[src/rtl/dvi_tx_video_timing_gen.sv]
// rtl/dvi_tx_video_timing_gen.sv - raster timing and test pattern source for the DVI transmit path
module dvi_tx_video_timing_gen #(
  parameter int H_ACTIVE = 1920,
  parameter int H_FP     = 88,
  parameter int H_SYNC   = 44,
  parameter int H_BP     = 148,
  parameter int V_ACTIVE = 1080,
  parameter int V_FP     = 4,
  parameter int V_SYNC   = 5,
  parameter int V_BP     = 36,
  parameter bit HS_POL   = 1'b1,
  parameter bit VS_POL   = 1'b1,
  parameter int CNT_W    = 12
) (
  input  logic             clock,
  input  logic             reset,
  input  logic [1:0]       pattern_sel,
  output logic             hsync,
  output logic             vsync,
  output logic             den,
  output logic [7:0]       red,
  output logic [7:0]       green,
  output logic [7:0]       blue,
  output logic             frame_start,
  output logic [CNT_W-1:0] h_pos,
  output logic [CNT_W-1:0] v_pos
);

  localparam int H_TOTAL = H_ACTIVE + H_FP + H_SYNC + H_BP;
  localparam int V_TOTAL = V_ACTIVE + V_FP + V_SYNC + V_BP;
  localparam int BAR_W   = H_ACTIVE / 8;

  localparam logic [CNT_W-1:0] H_LAST     = CNT_W'(H_TOTAL - 1);
  localparam logic [CNT_W-1:0] V_LAST     = CNT_W'(V_TOTAL - 1);
  localparam logic [CNT_W-1:0] H_ACT_END  = CNT_W'(H_ACTIVE);
  localparam logic [CNT_W-1:0] V_ACT_END  = CNT_W'(V_ACTIVE);
  localparam logic [CNT_W-1:0] HS_START   = CNT_W'(H_ACTIVE + H_FP);
  localparam logic [CNT_W-1:0] HS_END     = CNT_W'(H_ACTIVE + H_FP + H_SYNC);
  localparam logic [CNT_W-1:0] VS_START   = CNT_W'(V_ACTIVE + V_FP);
  localparam logic [CNT_W-1:0] VS_END     = CNT_W'(V_ACTIVE + V_FP + V_SYNC);
  localparam logic [CNT_W-1:0] BAR_LAST   = CNT_W'(BAR_W - 1);

  logic [CNT_W-1:0] h_cnt;
  logic [CNT_W-1:0] v_cnt;
  logic [CNT_W-1:0] bar_px;
  logic [2:0]       bar_idx;
  logic [1:0]       pat_q;

  logic        frame_origin;
  logic [1:0]  pat_cur;
  logic        hs_act;
  logic        vs_act;
  logic        de_act;
  logic [23:0] pix_rgb;

  function automatic logic [23:0] bar_colour(input logic [2:0] idx);
    case (idx)
      3'd0:    bar_colour = 24'hFFFFFF;
      3'd1:    bar_colour = 24'hFFFF00;
      3'd2:    bar_colour = 24'h00FFFF;
      3'd3:    bar_colour = 24'h00FF00;
      3'd4:    bar_colour = 24'hFF00FF;
      3'd5:    bar_colour = 24'hFF0000;
      3'd6:    bar_colour = 24'h0000FF;
      default: bar_colour = 24'h000000;
    endcase
  endfunction

  // Bar position tracks h_cnt incrementally so no divide by BAR_W is needed.
  always_ff @(posedge clock) begin
    if (reset) begin
      h_cnt   <= '0;
      v_cnt   <= '0;
      bar_px  <= '0;
      bar_idx <= '0;
      pat_q   <= 2'b00;
    end else begin
      if (h_cnt == H_LAST) begin
        h_cnt   <= '0;
        bar_px  <= '0;
        bar_idx <= '0;
        v_cnt   <= (v_cnt == V_LAST) ? '0 : v_cnt + 1'b1;
      end else begin
        h_cnt <= h_cnt + 1'b1;
        if (bar_px == BAR_LAST) begin
          bar_px  <= '0;
          bar_idx <= bar_idx + 3'd1;
        end else begin
          bar_px <= bar_px + 1'b1;
        end
      end
      if (frame_origin) begin
        pat_q <= pattern_sel;
      end
    end
  end

  // The pattern is captured at the frame origin and used for that very pixel.
  assign frame_origin = (h_cnt == '0) && (v_cnt == '0);
  assign pat_cur      = frame_origin ? pattern_sel : pat_q;
  assign hs_act       = (h_cnt >= HS_START) && (h_cnt < HS_END);
  assign vs_act       = (v_cnt >= VS_START) && (v_cnt < VS_END);
  assign de_act       = (h_cnt < H_ACT_END) && (v_cnt < V_ACT_END);

  always_comb begin
    pix_rgb = 24'h000000;
    if (de_act) begin
      case (pat_cur)
        2'b00:   pix_rgb = bar_colour(bar_idx);
        2'b01:   pix_rgb = {3{h_cnt[7:0]}};
        2'b10:   pix_rgb = (h_cnt[5] ^ v_cnt[5]) ? 24'hFFFFFF : 24'h000000;
        default: pix_rgb = 24'h000000;
      endcase
    end
  end

  always_ff @(posedge clock) begin
    if (reset) begin
      hsync       <= ~HS_POL;
      vsync       <= ~VS_POL;
      den         <= 1'b0;
      red         <= 8'h00;
      green       <= 8'h00;
      blue        <= 8'h00;
      frame_start <= 1'b0;
      h_pos       <= '0;
      v_pos       <= '0;
    end else begin
      hsync       <= hs_act ? HS_POL : ~HS_POL;
      vsync       <= vs_act ? VS_POL : ~VS_POL;
      den         <= de_act;
      red         <= pix_rgb[23:16];
      green       <= pix_rgb[15:8];
      blue        <= pix_rgb[7:0];
      frame_start <= frame_origin;
      h_pos       <= h_cnt;
      v_pos       <= v_cnt;
    end
  end

endmodule

[config.mk]
export PLATFORM = asap7
export DESIGN_NAME = dvi_tx_video_timing_gen
export DESIGN_NICKNAME = d
export VERILOG_FILES = /design/src/rtl/dvi_tx_video_timing_gen.sv
export SDC_FILE = /design/constraint.sdc
export NUM_CORES = 1
export LEC_CHECK = 0
export BUFFER_PORTS_ARGS = -buffer_cell BUFx2_ASAP7_75t_R
export CAP_MARGIN = 20
export CORE_MARGIN = 1.2
export CORE_UTILIZATION = 62
export CORNER = TC
export DETAILED_ROUTE_END_ITERATION = 6
export PLACE_DENSITY_LB_ADDON = 0.1
export SLEW_MARGIN = 20
export SYNTH_ARGS = -nofsm -noshare
export SYNTH_HDL_FRONTEND = slang
export SYNTH_SLANG_ARGS = --single-unit
[constraint.sdc]
# times in ps, capacitances in fF
create_clock -name clock -period 780 [get_ports clock]
set_input_delay 78 -clock clock [delete_from_list [all_inputs] [get_ports clock]]
set_output_delay 78 -clock clock [all_outputs]
set_load 10 [all_outputs]
[asap7_excerpts/config.mk]
# From asap7/config.mk (excerpt)
# A value set with ?= is a default, which the design's own settings replace.
export DONT_USE_CELLS          = *x1p*_ASAP7* *xp*_ASAP7*
export DONT_USE_CELLS          += SDF* ICG*
export IO_PLACER_H             ?= M4
export IO_PLACER_V             ?= M5
export PLACE_DENSITY ?= 0.60
export MIN_ROUTING_LAYER       ?= M2
export MIN_CLK_ROUTING_LAYER   ?= M4
export MAX_ROUTING_LAYER       ?= M7
[asap7_excerpts/tech.lef]
# From asap7/lef/asap7_tech_1x_201209.lef (excerpt)
LAYER M1
  TYPE ROUTING ;
  DIRECTION VERTICAL ;
  PITCH 0.036 ;
  WIDTH 0.018 ;
END M1
LAYER M2
  TYPE ROUTING ;
  DIRECTION HORIZONTAL ;
  WIDTH 0.018 ;
  PITCH 0.045 0.036 ;
END M2
LAYER M3
  TYPE ROUTING ;
  DIRECTION VERTICAL ;
  PITCH 0.036 ;
  WIDTH 0.018 ;
END M3
LAYER M4
  TYPE ROUTING ;
  DIRECTION HORIZONTAL ;
  PITCH 0.048 ;
  WIDTH 0.024 ;
END M4
LAYER M5
  TYPE ROUTING ;
  DIRECTION VERTICAL ;
  PITCH 0.048 ;
  WIDTH 0.024 ;
END M5
LAYER M6
  TYPE ROUTING ;
  DIRECTION HORIZONTAL ;
  PITCH 0.064 ;
  WIDTH 0.032 ;
END M6
LAYER M7
  TYPE ROUTING ;
  DIRECTION VERTICAL ;
  PITCH 0.064 ;
  WIDTH 0.032 ;
  TYPE ROUTING ;
  DIRECTION VERTICAL ;
END M7
# From asap7/lef/asap7sc7p5t_28_R_1x_220121a.lef (excerpt)
SITE asap7sc7p5t
  CLASS CORE ;
  SIZE 0.054 BY 0.270 ;
END asap7sc7p5t
[asap7_excerpts/setRC.tcl]
# From asap7/setRC.tcl (excerpt)
# Resistance in kohm and capacitance in fF, per um of wire. Final timing uses extracted values instead.
set_layer_rc -layer M2 -resistance 4.62311E-02 -capacitance 1.84542E-01
set_layer_rc -layer M3 -resistance 3.63251E-02 -capacitance 1.53955E-01
set_layer_rc -layer M4 -resistance 2.03083E-02 -capacitance 1.89434E-01
set_layer_rc -layer M5 -resistance 1.93005E-02 -capacitance 1.71593E-01
set_layer_rc -layer M6 -resistance 1.18619E-02 -capacitance 1.76146E-01
set_layer_rc -layer M7 -resistance 1.25311E-02 -capacitance 1.47030E-01
set_wire_rc -signal -resistance 3.23151E-02 -capacitance 1.73323E-01
set_wire_rc -clock -resistance 5.13971E-02 -capacitance 1.44549E-01
[asap7_excerpts/cells.lib]
/* Parts of the Liberty data used for synthesis and timing (excerpt, values as in the source). It
   holds, for a selection of cell families, the type with the most instances after synthesis of the
   first run. It also covers part of the worst setup path after synthesis of the first run. Delay
   tables are given for some arcs of that path, cut to the rows and columns near its slews and
   loads. Where several tables fit an arc's edges, the slowest sets its delay; tables that set no
   delay on this path are left out. Further tables are examples, with their first few index points
   only. Units and nominal conditions, the same in each file, are given once. Other cells,
   attributes and tables are omitted. */
/* asap7/lib/NLDM/asap7sc7p5t_INVBUF_RVT_TT_nldm_220122.lib.gz */
library (asap7sc7p5t_INVBUF_RVT_TT_nldm_211120) {
  delay_model : table_lookup;
  capacitive_load_unit (1,ff);
  leakage_power_unit : "1pW";
  time_unit : "1ps";
  voltage_unit : "1V";
  input_threshold_pct_fall : 50;
  input_threshold_pct_rise : 50;
  nom_temperature : 25;
  nom_voltage : 0.7;
  output_threshold_pct_fall : 50;
  output_threshold_pct_rise : 50;
  slew_lower_threshold_pct_fall : 10;
  slew_lower_threshold_pct_rise : 10;
  slew_upper_threshold_pct_fall : 90;
  slew_upper_threshold_pct_rise : 90;
  operating_conditions (PVT_0P7V_25C) {
    process : 1;
    temperature : 25;
    voltage : 0.7;
  }
  lu_table_template (delay_template_7x7_x1) {
    variable_1 : input_net_transition;
    variable_2 : total_output_net_capacitance;
  }
  cell (BUFx2_ASAP7_75t_R) {
    area : 0.0729;
    pin (Y) {
      direction : output;
      function : "A";
      max_capacitance : 92.16;
      timing () {
        related_pin : "A";
        timing_sense : positive_unate;
        timing_type : combinational;
        cell_fall (delay_template_7x7_x1) {
          index_1 ("20, 40");
          index_2 ("5.76, 11.52");
          values ( \
            "32.0155, 41.7962", \
            "38.7057, 48.4234" \
          );
        }
      }
    }
    pin (A) {
      direction : input;
      capacitance : 0.534279;
    }
  }
  cell (INVx1_ASAP7_75t_R) {
    area : 0.04374;
    leakage_power () {
      value : 51.1588;
    }
    pin (Y) {
      direction : output;
      function : "!A";
      max_capacitance : 46.08;
    }
    pin (A) {
      direction : input;
      capacitance : 0.619928;
    }
  }
}
/* asap7/lib/NLDM/asap7sc7p5t_OA_RVT_TT_nldm_211120.lib.gz */
library (asap7sc7p5t_OA_RVT_TT_nldm_211120) {
  cell (OA21x2_ASAP7_75t_R) {
    area : 0.10206;
    leakage_power () {
      value : 177.822;
    }
    pin (Y) {
      direction : output;
      function : "(A1 * B) + (A2 * B)";
      max_capacitance : 92.16;
    }
    pin (A1) {
      direction : input;
      capacitance : 0.554684;
    }
    pin (A2) {
      direction : input;
      capacitance : 0.584891;
    }
    pin (B) {
      direction : input;
      capacitance : 0.572654;
    }
  }
}
/* asap7/lib/NLDM/asap7sc7p5t_SEQ_RVT_TT_nldm_220123.lib */
library (asap7sc7p5t_SEQ_RVT_TT_nldm_220123) {
  lu_table_template (delay_template_7x7) {
    variable_1 : input_net_transition;
    variable_2 : total_output_net_capacitance;
  }
  power_lut_template (passive_power_template_7x1) {
    variable_1 : input_transition_time;
  }
  cell (DFFHQNx1_ASAP7_75t_R) {
    area : 0.2916;
    leakage_power () {
      value : 229.737;
    }
    pin (QN) {
      direction : output;
      function : "IQN";
      max_capacitance : 46.08;
      timing () {
        related_pin : "CLK";
        timing_sense : non_unate;
        timing_type : rising_edge;
        cell_fall (delay_template_7x7) {
          index_1 ("5, 10");
          index_2 ("1.44, 2.88, 5.76");
          values ( \
            "50.6291, 58.9449, 71.3712", \
            "52.3665, 60.6831, 73.1098" \
          );
        }
      }
    }
    pin (CLK) {
      direction : input;
      capacitance : 0.474736;
      internal_power () {
        when : "(!D * !QN)";
        fall_power (passive_power_template_7x1) {
          index_1 ("5, 10, 20");
          values ( \
            "0.573837, 0.570405, 0.564506" \
          );
        }
      }
    }
    pin (D) {
      direction : input;
      capacitance : 0.558822;
    }
    ff (IQN,IQNN) {
      clocked_on : "CLK";
      next_state : "!D";
    }
  }
}
/* asap7/lib/NLDM/asap7sc7p5t_SIMPLE_RVT_TT_nldm_211120.lib.gz */
library (asap7sc7p5t_SIMPLE_RVT_TT_nldm_211120) {
  lu_table_template (delay_template_7x7_x1) {
    variable_1 : input_net_transition;
    variable_2 : total_output_net_capacitance;
  }
  cell (AND2x2_ASAP7_75t_R) {
    area : 0.08748;
    pin (Y) {
      direction : output;
      function : "(A * B)";
      max_capacitance : 92.16;
      timing () {
        related_pin : "B";
        timing_sense : positive_unate;
        timing_type : combinational;
        cell_rise (delay_template_7x7_x1) {
          index_1 ("5, 10");
          index_2 ("1.44, 2.88");
          values ( \
            "19.3874, 22.9997", \
            "21.042, 24.6474" \
          );
        }
      }
    }
    pin (A) {
      direction : input;
      capacitance : 0.483326;
    }
    pin (B) {
      direction : input;
      capacitance : 0.526322;
    }
  }
  cell (AND3x1_ASAP7_75t_R) {
    area : 0.08748;
    leakage_power () {
      value : 100.76;
    }
    pin (Y) {
      direction : output;
      function : "(A * B * C)";
      max_capacitance : 46.08;
    }
    pin (A) {
      direction : input;
      capacitance : 0.589755;
    }
    pin (B) {
      direction : input;
      capacitance : 0.553015;
    }
    pin (C) {
      direction : input;
      capacitance : 0.55229;
    }
  }
  cell (OR3x1_ASAP7_75t_R) {
    area : 0.08748;
    pin (Y) {
      direction : output;
      function : "(A) + (B) + (C)";
      max_capacitance : 46.08;
      timing () {
        related_pin : "A";
        timing_sense : positive_unate;
        timing_type : combinational;
        cell_fall (delay_template_7x7_x1) {
          index_1 ("20, 40, 80");
          index_2 ("0.72, 1.44, 2.88");
          values ( \
            "29.6559, 33.2429, 39.1567", \
            "35.1281, 38.7962, 44.7739", \
            "43.2963, 47.0516, 53.1983" \
          );
        }
      }
      timing () {
        related_pin : "B";
        timing_sense : positive_unate;
        timing_type : combinational;
        cell_fall (delay_template_7x7_x1) {
          index_1 ("20, 40");
          index_2 ("0.72, 1.44, 2.88");
          values ( \
            "30.9661, 34.5532, 40.4876", \
            "35.4464, 39.0772, 45.0603" \
          );
        }
      }
    }
    pin (A) {
      direction : input;
      capacitance : 0.591509;
    }
    pin (B) {
      direction : input;
      capacitance : 0.553062;
    }
    pin (C) {
      direction : input;
      capacitance : 0.553348;
    }
  }
  cell (OR5x1_ASAP7_75t_R) {
    area : 0.11664;
    pin (Y) {
      direction : output;
      function : "(A) + (B) + (C) + (D) + (E)";
      max_capacitance : 46.08;
      timing () {
        related_pin : "E";
        timing_sense : positive_unate;
        timing_type : combinational;
        cell_fall (delay_template_7x7_x1) {
          index_1 ("10, 20, 40, 80");
          index_2 ("2.88, 5.76");
          values ( \
            "58.3369, 70.1981", \
            "60.2208, 72.0801", \
            "63.4548, 75.3126", \
            "68.4875, 80.4544" \
          );
        }
      }
    }
    pin (A) {
      direction : input;
      capacitance : 0.516661;
    }
    pin (B) {
      direction : input;
      capacitance : 0.469667;
    }
    pin (C) {
      direction : input;
      capacitance : 0.468006;
    }
    pin (D) {
      direction : input;
      capacitance : 0.468636;
    }
    pin (E) {
      direction : input;
      capacitance : 0.505944;
    }
  }
  cell (XOR2x2_ASAP7_75t_R) {
    area : 0.16038;
    pin (Y) {
      direction : output;
      function : "(A * !B) + (!A * B)";
      max_capacitance : 92.16;
      timing () {
        related_pin : "B";
        timing_sense : negative_unate;
        timing_type : combinational;
        when : "A";
        cell_rise (delay_template_7x7_x1) {
          index_1 ("10, 20, 40");
          index_2 ("1.44, 2.88");
          values ( \
            "34.2749, 38.0655", \
            "37.7394, 41.5295", \
            "43.6157, 47.4716" \
          );
        }
      }
    }
    pin (A) {
      direction : input;
      capacitance : 0.920837;
    }
    pin (B) {
      direction : input;
      capacitance : 0.972031;
    }
  }
}
* Use of the excerpt's cells after synthesis of the first run
** Cells by type
- DFFHQNx1 :: number 93, total area 27.119 sq um
- INVx1 :: number 70, total area 3.062 sq um
- AND3x1 :: number 44, total area 3.849 sq um
- OA21x2 :: number 34, total area 3.470 sq um
- OR3x1 :: number 17, total area 1.487 sq um
- BUFx2 :: number 15, total area 1.094 sq um
- AND2x2 :: number 14, total area 1.225 sq um
- XOR2x2 :: number 11, total area 1.764 sq um
- OR5x1 :: number 8, total area 0.933 sq um
- other types (20) :: number 112, total area 12.335 sq um
- all cells :: number 418, total area 56.337 sq um

* Worst setup path after synthesis of the first run, arc by arc
No wires, ideal clock.
** Launch
- Path type :: register to register
- Launch clock arrival :: 0.0 ps
** Arcs
- DFFHQNx1 :: arc CLK->QN, transitions rise->fall, input slew 0.0 ps, fanout 7, load 4.69 fF, arc delay 65.0 ps, arrival at the output 65.0 ps
- OR3x1 :: arc A->Y, transitions fall->fall, input slew 46.4 ps, fanout 4, load 2.56 fF, arc delay 44.8 ps, arrival at the output 109.8 ps
- OR5x1 :: arc E->Y, transitions fall->fall, input slew 24.7 ps, fanout 6, load 3.18 fF, arc delay 62.2 ps, arrival at the output 172.0 ps
- BUFx2 :: arc A->Y, transitions fall->fall, input slew 33.5 ps, fanout 10, load 6.53 fF, arc delay 37.8 ps, arrival at the output 209.9 ps
- OR3x1 :: arc B->Y, transitions fall->fall, input slew 26.5 ps, fanout 2, load 1.51 fF, arc delay 36.3 ps, arrival at the output 246.2 ps
- XOR2x2 :: arc B->Y, transitions fall->rise, input slew 17.4 ps, fanout 1, load 0.53 fF, arc delay 34.4 ps, arrival at the output 280.6 ps
- AND2x2 :: arc B->Y, transitions rise->rise, input slew 9.6 ps, fanout 1, load 0.56 fF, arc delay 18.7 ps, arrival at the output 299.3 ps
** At the end point
- Data arrival time :: 299.3 ps
- Required time :: 762.7 ps
- Setup slack :: 463.4 ps

==> flow_summary.json, run 1 <==
{
  "fin_crit_ps": 417,
  "ant_nets": 0,
  "wl_m2_um": 315,
  "cts_buffers": 9,
  "slew_headroom": 0.299,
  "grt_pass1_wl_um": 1430,
  "slew_violations": 0,
  "initial_core_util": 0.649,
  "rsz0062_at_grt": "no",
  "io_pins": 56,
  "critPathArrivalTime_ps": 468,
  "regToRegSetupSlack_ps": 387,
  "via_per_inst": 6.44,
  "total_power_mw": 0.288,
  "clkTransAtPathRegs_ps": 43,
  "ir_worst_vdd_uv": 1520,
  "place.gp.congestion": 0.568,
  "netlist_area_um2": 56.3,
  "p_per_area_nw_per_um2": 4610,
  "drive_above_1_share": 0.330,
  "path_max_fanout": 26,
  "num_vias": 3456,
  "worst_pin_slew_ps": 224,
  "cp_cell_sequence": "BUFx2 > INVx1 > AND5x1 > OAI21x1 > AOI211x1 > OA21x2",
  "layout_commonest_cell": "DFFHQNx1",
  "fin_hold_ws_ps": 42.1,
  "min_path_cells": 2,
  "placementRows": 34,
  "core_um2": 86.8,
  "worstHoldPathType": "in -> reg",
  "timing.fmax_ghz": 2.40,
  "placed_cell_area_um2": 60.6,
  "wl_m4_um": 83,
  "dp_cells": 521,
  "clockBufferDepth": 2,
  "io_buffer_count": 55,
  "cp-start-kind": "input pin",
  "drc": 0,
  "power.leakage_nw": 57.0,
  "drt-total-wl_um": 849,
  "grt-ovfl-total": 0,
  "grt_max_degree": 27,
  "htree_num_levels": 3,
  "final_cell_mix": "DFFHQNx1, INVx1, BUFx2",
  "reg2regPathDepth": 5,
  "dp_hpwl_um": 637,
  "slowest_stage": "AOI211x1",
  "grt_pass1_vias": 3317,
  "yosysSeqAreaShare": 0.481,
  "synth_cells": 418,
  "dr.pass1.iters": 3,
  "clock_latency_ps": 68,
  "fillers": 441,
  "cts_tree": "done",
  "yosysWarnings": 1,
  "cts-root-buf": "BUFx2",
  "required_ps": 831,
  "synth_seq_cells": 93,
  "cap_viol_max_count": 0,
  "track_usage": 0.0768,
  "status": "completed",
  "criticalPathCategory": "in -> reg",
  "hold_viol": 0,
  "drtIter0Drc": 92,
  "stdcell_area_um2": 62.5,
  "tns_ps": 0,
  "num_antenna_cells": 0,
  "fin_worst_skew_ps": 7.11,
  "area_growth_pct": 10.9,
  "max_stage_delay_ps": 105,
  "postSynthAreaPerCell_um2": 0.135,
  "dieArea_um2": 142,
  "routed-wl-m3_um": 420,
  "cp-end-kind": "register",
  "timing.final.crit_share": 0.534,
  "cts.sinks": 93,
  "nets": 468,
  "ctsHoldBuffers": 0,
  "die_w_um": 11.9,
  "ctsResizeCount": 0,
  "cts_setup_buffers": 0,
  "synth.distinct_cells": 29,
  "final_cells": 537,
  "synth_nets": 422,
  "wire_per_inst_um": 1.58,
  "die_h_um": 11.9,
  "setup_viol": 0
}
sequential cells by signal (all words and copies together), names as in the netlist, 2 cells and up:
name	flops
green	8
bar_px	12
v_cnt	12
h_cnt	12
h_pos	12
pat_q	2
v_pos	12
bar_idx	3
red	8
blue	8
logic make-up (layout without fill, tap and decap cells):
family / count (synthesis) / count (layout) / share of synthesized area
AOI/OAI and AO/OA: 52 / 52 / 0.106
xor gates and xnor gates: 12 / 12 / 0.0342
buffers and inverters: 90 / 141 / 0.0857
DFF: 93 / 93 / 0.481
and+or+nand+nor: 171 / 171 / 0.292
cell type report:
class                      count  area, um2  share of cell area
clock buffer                  14       1.69              0.0271
clock inverter                 2      0.219             0.00350
inverter                      70       3.06              0.0490
multi-input combinational    235       24.4               0.390
sequential                    93       27.1               0.434
tap                           68       1.98              0.0317
timing repair buffer          55       4.01              0.0642
worst max-delay path, delay by kind of cell:
| family | cells | cell delay, ps |
|---|---|---|
| buf+inv | 2 | 149 |
| compound gates | 3 | 168 |
| simple gates | 1 | 59 |
synthesized netlist by cell type (all sizes together):
| cell | number | area share |
|---|---|---|
| AND2 | 14 | 0.022 |
| AND3 | 44 | 0.068 |
| AND4 | 1 | 0.0021 |
| AND5 | 9 | 0.025 |
| AO21 | 3 | 0.0047 |
| AO211 | 3 | 0.012 |
| AOI211 | 1 | 0.0031 |
| BUF | 20 | 0.031 |
| DFFHQN | 93 | 0.48 |
| INV | 70 | 0.054 |
| NAND2 | 26 | 0.040 |
| NAND3 | 5 | 0.017 |
| NOR2 | 28 | 0.043 |
| OA21 | 34 | 0.062 |
| OA211 | 3 | 0.0062 |
| OA31 | 1 | 0.0039 |
| OAI21 | 7 | 0.014 |
| OR2 | 12 | 0.019 |
| OR3 | 17 | 0.026 |
| OR4 | 7 | 0.013 |
| OR5 | 8 | 0.017 |
| XNOR2 | 1 | 0.0028 |
| XOR2 | 11 | 0.031 |
per-stage QoR:
step | setup WS (ps) | utilization
global placement | 305 | 0.698
CTS | 371 | 0.720
finish | 363 | 0.720
detailed placement | 298 | 0.698
floorplan | 463 | -
global route | 352 | 0.720
layer usage:
metal / vias to the layer above / track usage / share of wire
M1: 1451 / - / -
M7: - / 0 / 0
M5: 0 / 0.0284 / 0.034
M4: 37 / 0.0252 / 0.098
M2: 1819 / 0.158 / 0.37
M3: 149 / 0.161 / 0.49
M6: 0 / 0 / 0
report_power, final:
part / leakage (nW) / internal, mW / switching (mW)
Clock: 2.43 / 0.0403 / 0.0471
Sequential: 20.6 / 0.149 / 0.00344
Combinational: 34.0 / 0.0157 / 0.0326
Total: 57.0 / 0.205 / 0.0831
final timing paths:
kind | from | to
max | reset | red[1]
min | pattern_sel[1] | pat_q[1]
max reg2reg | v_cnt[7] | red[1]
min reg2reg | h_cnt[2] | h_pos[2]
Power figures use the tool's default switching activity.
==> inputs of run 2 (changes only) <==
--- a/config.mk
+++ b/config.mk
@@ -8,7 +8,7 @@
 export BUFFER_PORTS_ARGS = -buffer_cell BUFx2_ASAP7_75t_R
 export CAP_MARGIN = 20
 export CORE_MARGIN = 1.2
-export CORE_UTILIZATION = 62
+export CORE_UTILIZATION = 52
 export CORNER = TC
 export DETAILED_ROUTE_END_ITERATION = 6
 export PLACE_DENSITY_LB_ADDON = 0.1
==> constraint.sdc (replaced) <==
# times in ps, capacitances in fF
create_clock -name clock -period 375 [get_ports clock]
set_input_delay 37.5 -clock clock [delete_from_list [all_inputs] [get_ports clock]]
set_output_delay 37.5 -clock clock [all_outputs]
set_load 10 [all_outputs]
==> run 2 against run 1 <==
Against the previous run: sequential cell count did not move; total power rose by 110%; clock skew rose by 1.3 ps; register-to-register slack lost 350 ps; clock-buffer cell count unchanged; design area grew 2.5%; non-clock buffer count grew 14; clock power increased by 130%; critical path type is now reg -> reg.
==> flow_summary.json, run 2 (same netlist as run 1, synthesis figures left out) <==
{
  "cp-start-kind": "register",
  "cts.sinks": 93,
  "num_antenna_cells": 0,
  "setup_slack_ps": 41.4,
  "wl_m4_um": 55,
  "wire_per_inst_um": 1.57,
  "drive_above_1_share": 0.350,
  "nets": 482,
  "drc": 0,
  "cp-end-kind": "register",
  "cap_viol_max_count": 0,
  "slew_violations": 0,
  "cts_tree": "done",
  "fin_worst_skew_ps": 8.42,
  "max_stage_delay_ps": 85,
  "track_usage": 0.0681,
  "timing.fmax_ghz": 3.00,
  "worstHoldPathType": "in -> reg",
  "die_h_um": 12.8,
  "r2r_start": "h_cnt[2]",
  "area_growth_pct": 13.7,
  "worstHoldStart": "reset",
  "p_per_area_nw_per_um2": 9620,
  "criticalPathCategory": "reg -> reg",
  "m3_usage": 0.136,
  "drtIter0Drc": 79,
  "place.gp.congestion": 0.541,
  "stdcell_area_um2": 64.0,
  "hold_viol": 0,
  "grt-ovfl-total": 0,
  "path_max_fanout": 12,
  "cp.depth": 5,
  "io_buffer_count": 55,
  "dieArea_um2": 164,
  "min_path_cells": 5,
  "dp_cells": 539,
  "via_per_inst": 6.24,
  "tns_ps": 0,
  "cts_buffers": 9,
  "setup_viol": 0,
  "seqCellArea_um2": 27.1,
  "die_w_um": 12.8,
  "placementRows": 37,
  "cp-startpoint": "h_cnt[2]",
  "final_cell_mix": "DFFHQNx1, INVx1, BUFx2",
  "fin_hold_ws_ps": 10.8,
  "crit_top_cell": "OR3x1",
  "core_um2": 103,
  "initial_core_util": 0.547,
  "required_ps": 431,
  "dr.pass1.iters": 3,
  "clkTransAtPathRegs_ps": 44,
  "status": "completed",
  "htree_num_levels": 3,
  "cts_setup_buffers": 0,
  "grt_pass1_vias": 3253,
  "fillers": 521,
  "top_usage_layer": "M2",
  "cts-root-buf": "BUFx2",
  "ctsResizeCount": 0,
  "gr-usage-m4": 0.0235,
  "ir_worst_vdd_uv": 4560,
  "total_power_mw": 0.616,
  "use_m2": 0.149,
  "pre_cts_ws_ps": 51.4,
  "num_vias": 3476,
  "clockBufferDepth": 2,
  "drt-total-wl_um": 877,
  "placed_cell_area_um2": 61.8,
  "fin_crit_ps": 334,
  "worst_pin_slew_ps": 100,
  "reg2regPathDepth": 5,
  "ant_nets": 0,
  "regToRegSetupSlack_ps": 41,
  "wl_m2_um": 363,
  "power.leakage_nw": 59.4,
  "io_pins": 56,
  "crit_family": "simple AND/OR/NAND/NOR gates",
  "multiInputGateArea_um2": 24.4,
  "grt_pass1_wl_um": 1470,
  "timing.critical_path.buf_inv": 0,
  "cp_cell_sequence": "OR3x1 > OR5x1 > OR3x1 > XOR2x2 > AND2x2",
  "timing.final.crit_share": 0.890,
  "routed-wl-m3_um": 428,
  "critPathArrivalTime_ps": 389,
  "clock_latency_ps": 70,
  "slew_headroom": 0.686,
  "slowest_stage": "OR5x1",
  "grt_max_degree": 26,
  "fin_util": 0.622,
  "rsz0062_at_grt": "no",
  "layout_commonest_cell": "DFFHQNx1",
  "final_cells": 557,
  "dp_hpwl_um": 663
}
## run 2: area by class of cell
type / count / area share
clock buffer: 14 / 0.0300
clock inverter: 2 / 0.00296
inverter: 70 / 0.0478
multi-input combinational: 235 / 0.381
sequential: 93 / 0.423
tap: 74 / 0.0337
timing repair buffer: 69 / 0.0813
## run 2: routing by layer
metal | part of all wire | vias to the layer above
M1 | - | 1479
M3 | 0.49 | 150
M4 | 0.063 | 35
M7 | 0 | -
M5 | 0.034 | 0
M6 | 0 | 0
M2 | 0.41 | 1812
## run 2: timing repair
| action | in CTS | in global routing |
|---|---|---|
| hold endpoints to repair | 2 | 0 |
| hold buffers | 2 | 0 |
| endpoints found under the setup margin | 0 | 0 |
## run 2: power breakdown
part / switching, mW / internal (mW) / leakage (nW)
Clock: 0.0987 / 0.0983 / 2.79
Combinational: 0.0690 / 0.0338 / 36.1
Sequential: 0.00626 / 0.310 / 20.6
## run 2: final timing paths
path	to
max reg2reg	v_cnt[7]
max	v_cnt[7]
min reg2reg	h_pos[2]
min	den
## run 2: worst min-delay path: stages
cell	delay [ps]
BUFx2	15
INVx1	9
AND5x1	23
OAI21x1	9
INVx1	7
==> inputs of run 3 (changes only) <==
==> constraint.sdc (replaced) <==
# times in ps, capacitances in fF
create_clock -name clock -period 375 [get_ports clock]
set_input_delay 18.75 -clock clock [delete_from_list [all_inputs] [get_ports clock]]
set_output_delay 18.75 -clock clock [all_outputs]
set_load 10 [all_outputs]
==> run 3 against run 2 <==
Against the previous run: final cell count up 0.36%; critical path type unchanged; sequential power about the same; maximum frequency up 0.23%; register-to-register slack about the same; utilization up 0.35 points; via count up 0.35%; routed wire length up 1.8%; critical path depth unchanged; clock skew down 1.2 ps; die area unchanged; largest cell class unchanged; highest routed layer unchanged.
==> flow_summary.json, run 3 (same netlist as run 1, synthesis figures left out) <==
{
  "status": "completed",
  "initial_core_util": 0.547,
  "io_buffer_count": 55,
  "cp.depth": 5,
  "fin_util": 0.625,
  "wire_per_inst_um": 1.60,
  "dp_hpwl_um": 668,
  "cts-root-buf": "BUFx2",
  "grt-ovfl-total": 0,
  "drt-total-wl_um": 893,
  "gr-usage-m4": 0.0266,
  "track_usage": 0.0699,
  "cts_setup_buffers": 0,
  "top_usage_layer": "M2",
  "via_per_inst": 6.24,
  "dr.pass1.iters": 4,
  "path_max_fanout": 12,
  "grt_max_degree": 26,
  "ir_worst_vdd_uv": 4730,
  "ant_nets": 0,
  "worst_pin_slew_ps": 101,
  "dieArea_um2": 164,
  "die_w_um": 12.8,
  "final_cell_mix": "DFFHQNx1, INVx1, BUFx2",
  "area_growth_pct": 14.3,
  "fin_worst_skew_ps": 7.24,
  "setup_viol": 0,
  "clock_latency_ps": 69,
  "htree_num_levels": 3,
  "worstHoldPathType": "in -> reg",
  "drtIter0Drc": 108,
  "cts_tree": "done",
  "num_antenna_cells": 0,
  "placementRows": 37,
  "m3_usage": 0.140,
  "cts_buffers": 9,
  "criticalPathCategory": "reg -> reg",
  "tns_ps": 0,
  "timing.fmax_ghz": 3.00,
  "max_stage_delay_ps": 83,
  "place.gp.congestion": 0.542,
  "hold_viol": 0,
  "clockBufferDepth": 2,
  "drive_above_1_share": 0.353,
  "power.leakage_nw": 60.0,
  "timing.final.crit_share": 0.888,
  "core_um2": 103,
  "cap_viol_max_count": 0,
  "ctsResizeCount": 0,
  "crit_top_cell": "OR3x1",
  "die_h_um": 12.8,
  "nets": 485,
  "rsz0062_at_grt": "no",
  "cp-end-kind": "register",
  "slew_headroom": 0.685,
  "io_pins": 56,
  "use_m2": 0.149,
  "timing.critical_path.buf_inv": 0,
  "critPathArrivalTime_ps": 389,
  "grt_pass1_wl_um": 1500,
  "crit_family": "simple AND/OR/NAND/NOR gates",
  "min_path_cells": 5,
  "drc": 0,
  "reg2regPathDepth": 5,
  "grt_pass1_vias": 3342,
  "clkTransAtPathRegs_ps": 46,
  "cp_cell_sequence": "OR3x1 > OR5x1 > OR3x1 > XOR2x2 > AND2x2",
  "cp-start-kind": "register",
  "slew_violations": 0,
  "required_ps": 431,
  "layout_commonest_cell": "DFFHQNx1",
  "fin_crit_ps": 333,
  "p_per_area_nw_per_um2": 9770,
  "slowest_stage": "OR5x1",
  "num_vias": 3488,
  "cts.sinks": 93
}
==> run 3: changes by cell type in the layout (fill, tap and decap cells not counted), sizes merged <==
cell / before / now
BUF: 83 / 85
==> run 3: through the flow <==
step | instance area, um2 | power, mW | setup slack [ps] | hold slack [ps] | std cells
2_1_floorplan | 56.3 | 0.415 | 58.4 | 38.2 | 418
3_3_place_gp | 61.8 | 0.432 | 54.5 | 62.0 | 539
3_5_place_dp | 61.8 | 0.433 | 50.3 | 62.1 | 539
4_1_cts | 64.4 | 0.633 | 43.2 | 10.0 | 559
5_1_grt | 64.4 | 0.646 | 34.2 | 9.83 | 559
6_report | 64.4 | 0.629 | 42.2 | 13.9 | 559
==> run 3: worst reg2reg max path: stages, from the launching register on <==
cell,delay [ps]
DFFHQNx1,74
OR3x1,45
OR5x1,83
OR3x1,59
XOR2x2,41
AND2x2,19
==> run 3: area by class of cell <==
cell class | instances | area, um2
Fill cell | 541 | 38.6
Sequential cell | 93 | 27.1
Multi-Input combinational cell | 235 | 24.4
Timing Repair Buffer | 72 | 5.42
Inverter | 70 | 3.06
Tap cell | 74 | 2.16
Clock buffer | 13 | 2.08
Clock inverter | 2 | 0.175
==> run 3: worst paths after layout <==
check,start,to,slack [ps]
max reg2reg,h_cnt[2],v_cnt[7],42
max,h_cnt[2],v_cnt[7],42
min reg2reg,v_cnt[11],v_pos[11],62
min,reset,h_cnt[1],14
==> run 3: what timing repair did <==
action	in CTS	in global routing
hold buffers	5	0
setup endpoints to repair	0	0
hold endpoints to repair	13	0
==> run 3: report_power, final <==
part | internal (mW) | total, mW | leakage [nW] | switching (mW)
sequential | 0.310 | 0.316 | 20.6 | 0.00626
clock | 0.111 | 0.210 | 3.10 | 0.0987
combinational | 0.0342 | 0.104 | 36.3 | 0.0694
total | 0.455 | 0.629 | 60.0 | 0.174
==> run 3: metal layers <==
metal	up-vias	wire, um
M1	1484	-
M2	1844	363
M3	122	437
M4	38	58
M5	0	34
M6	0	0
M7	-	0
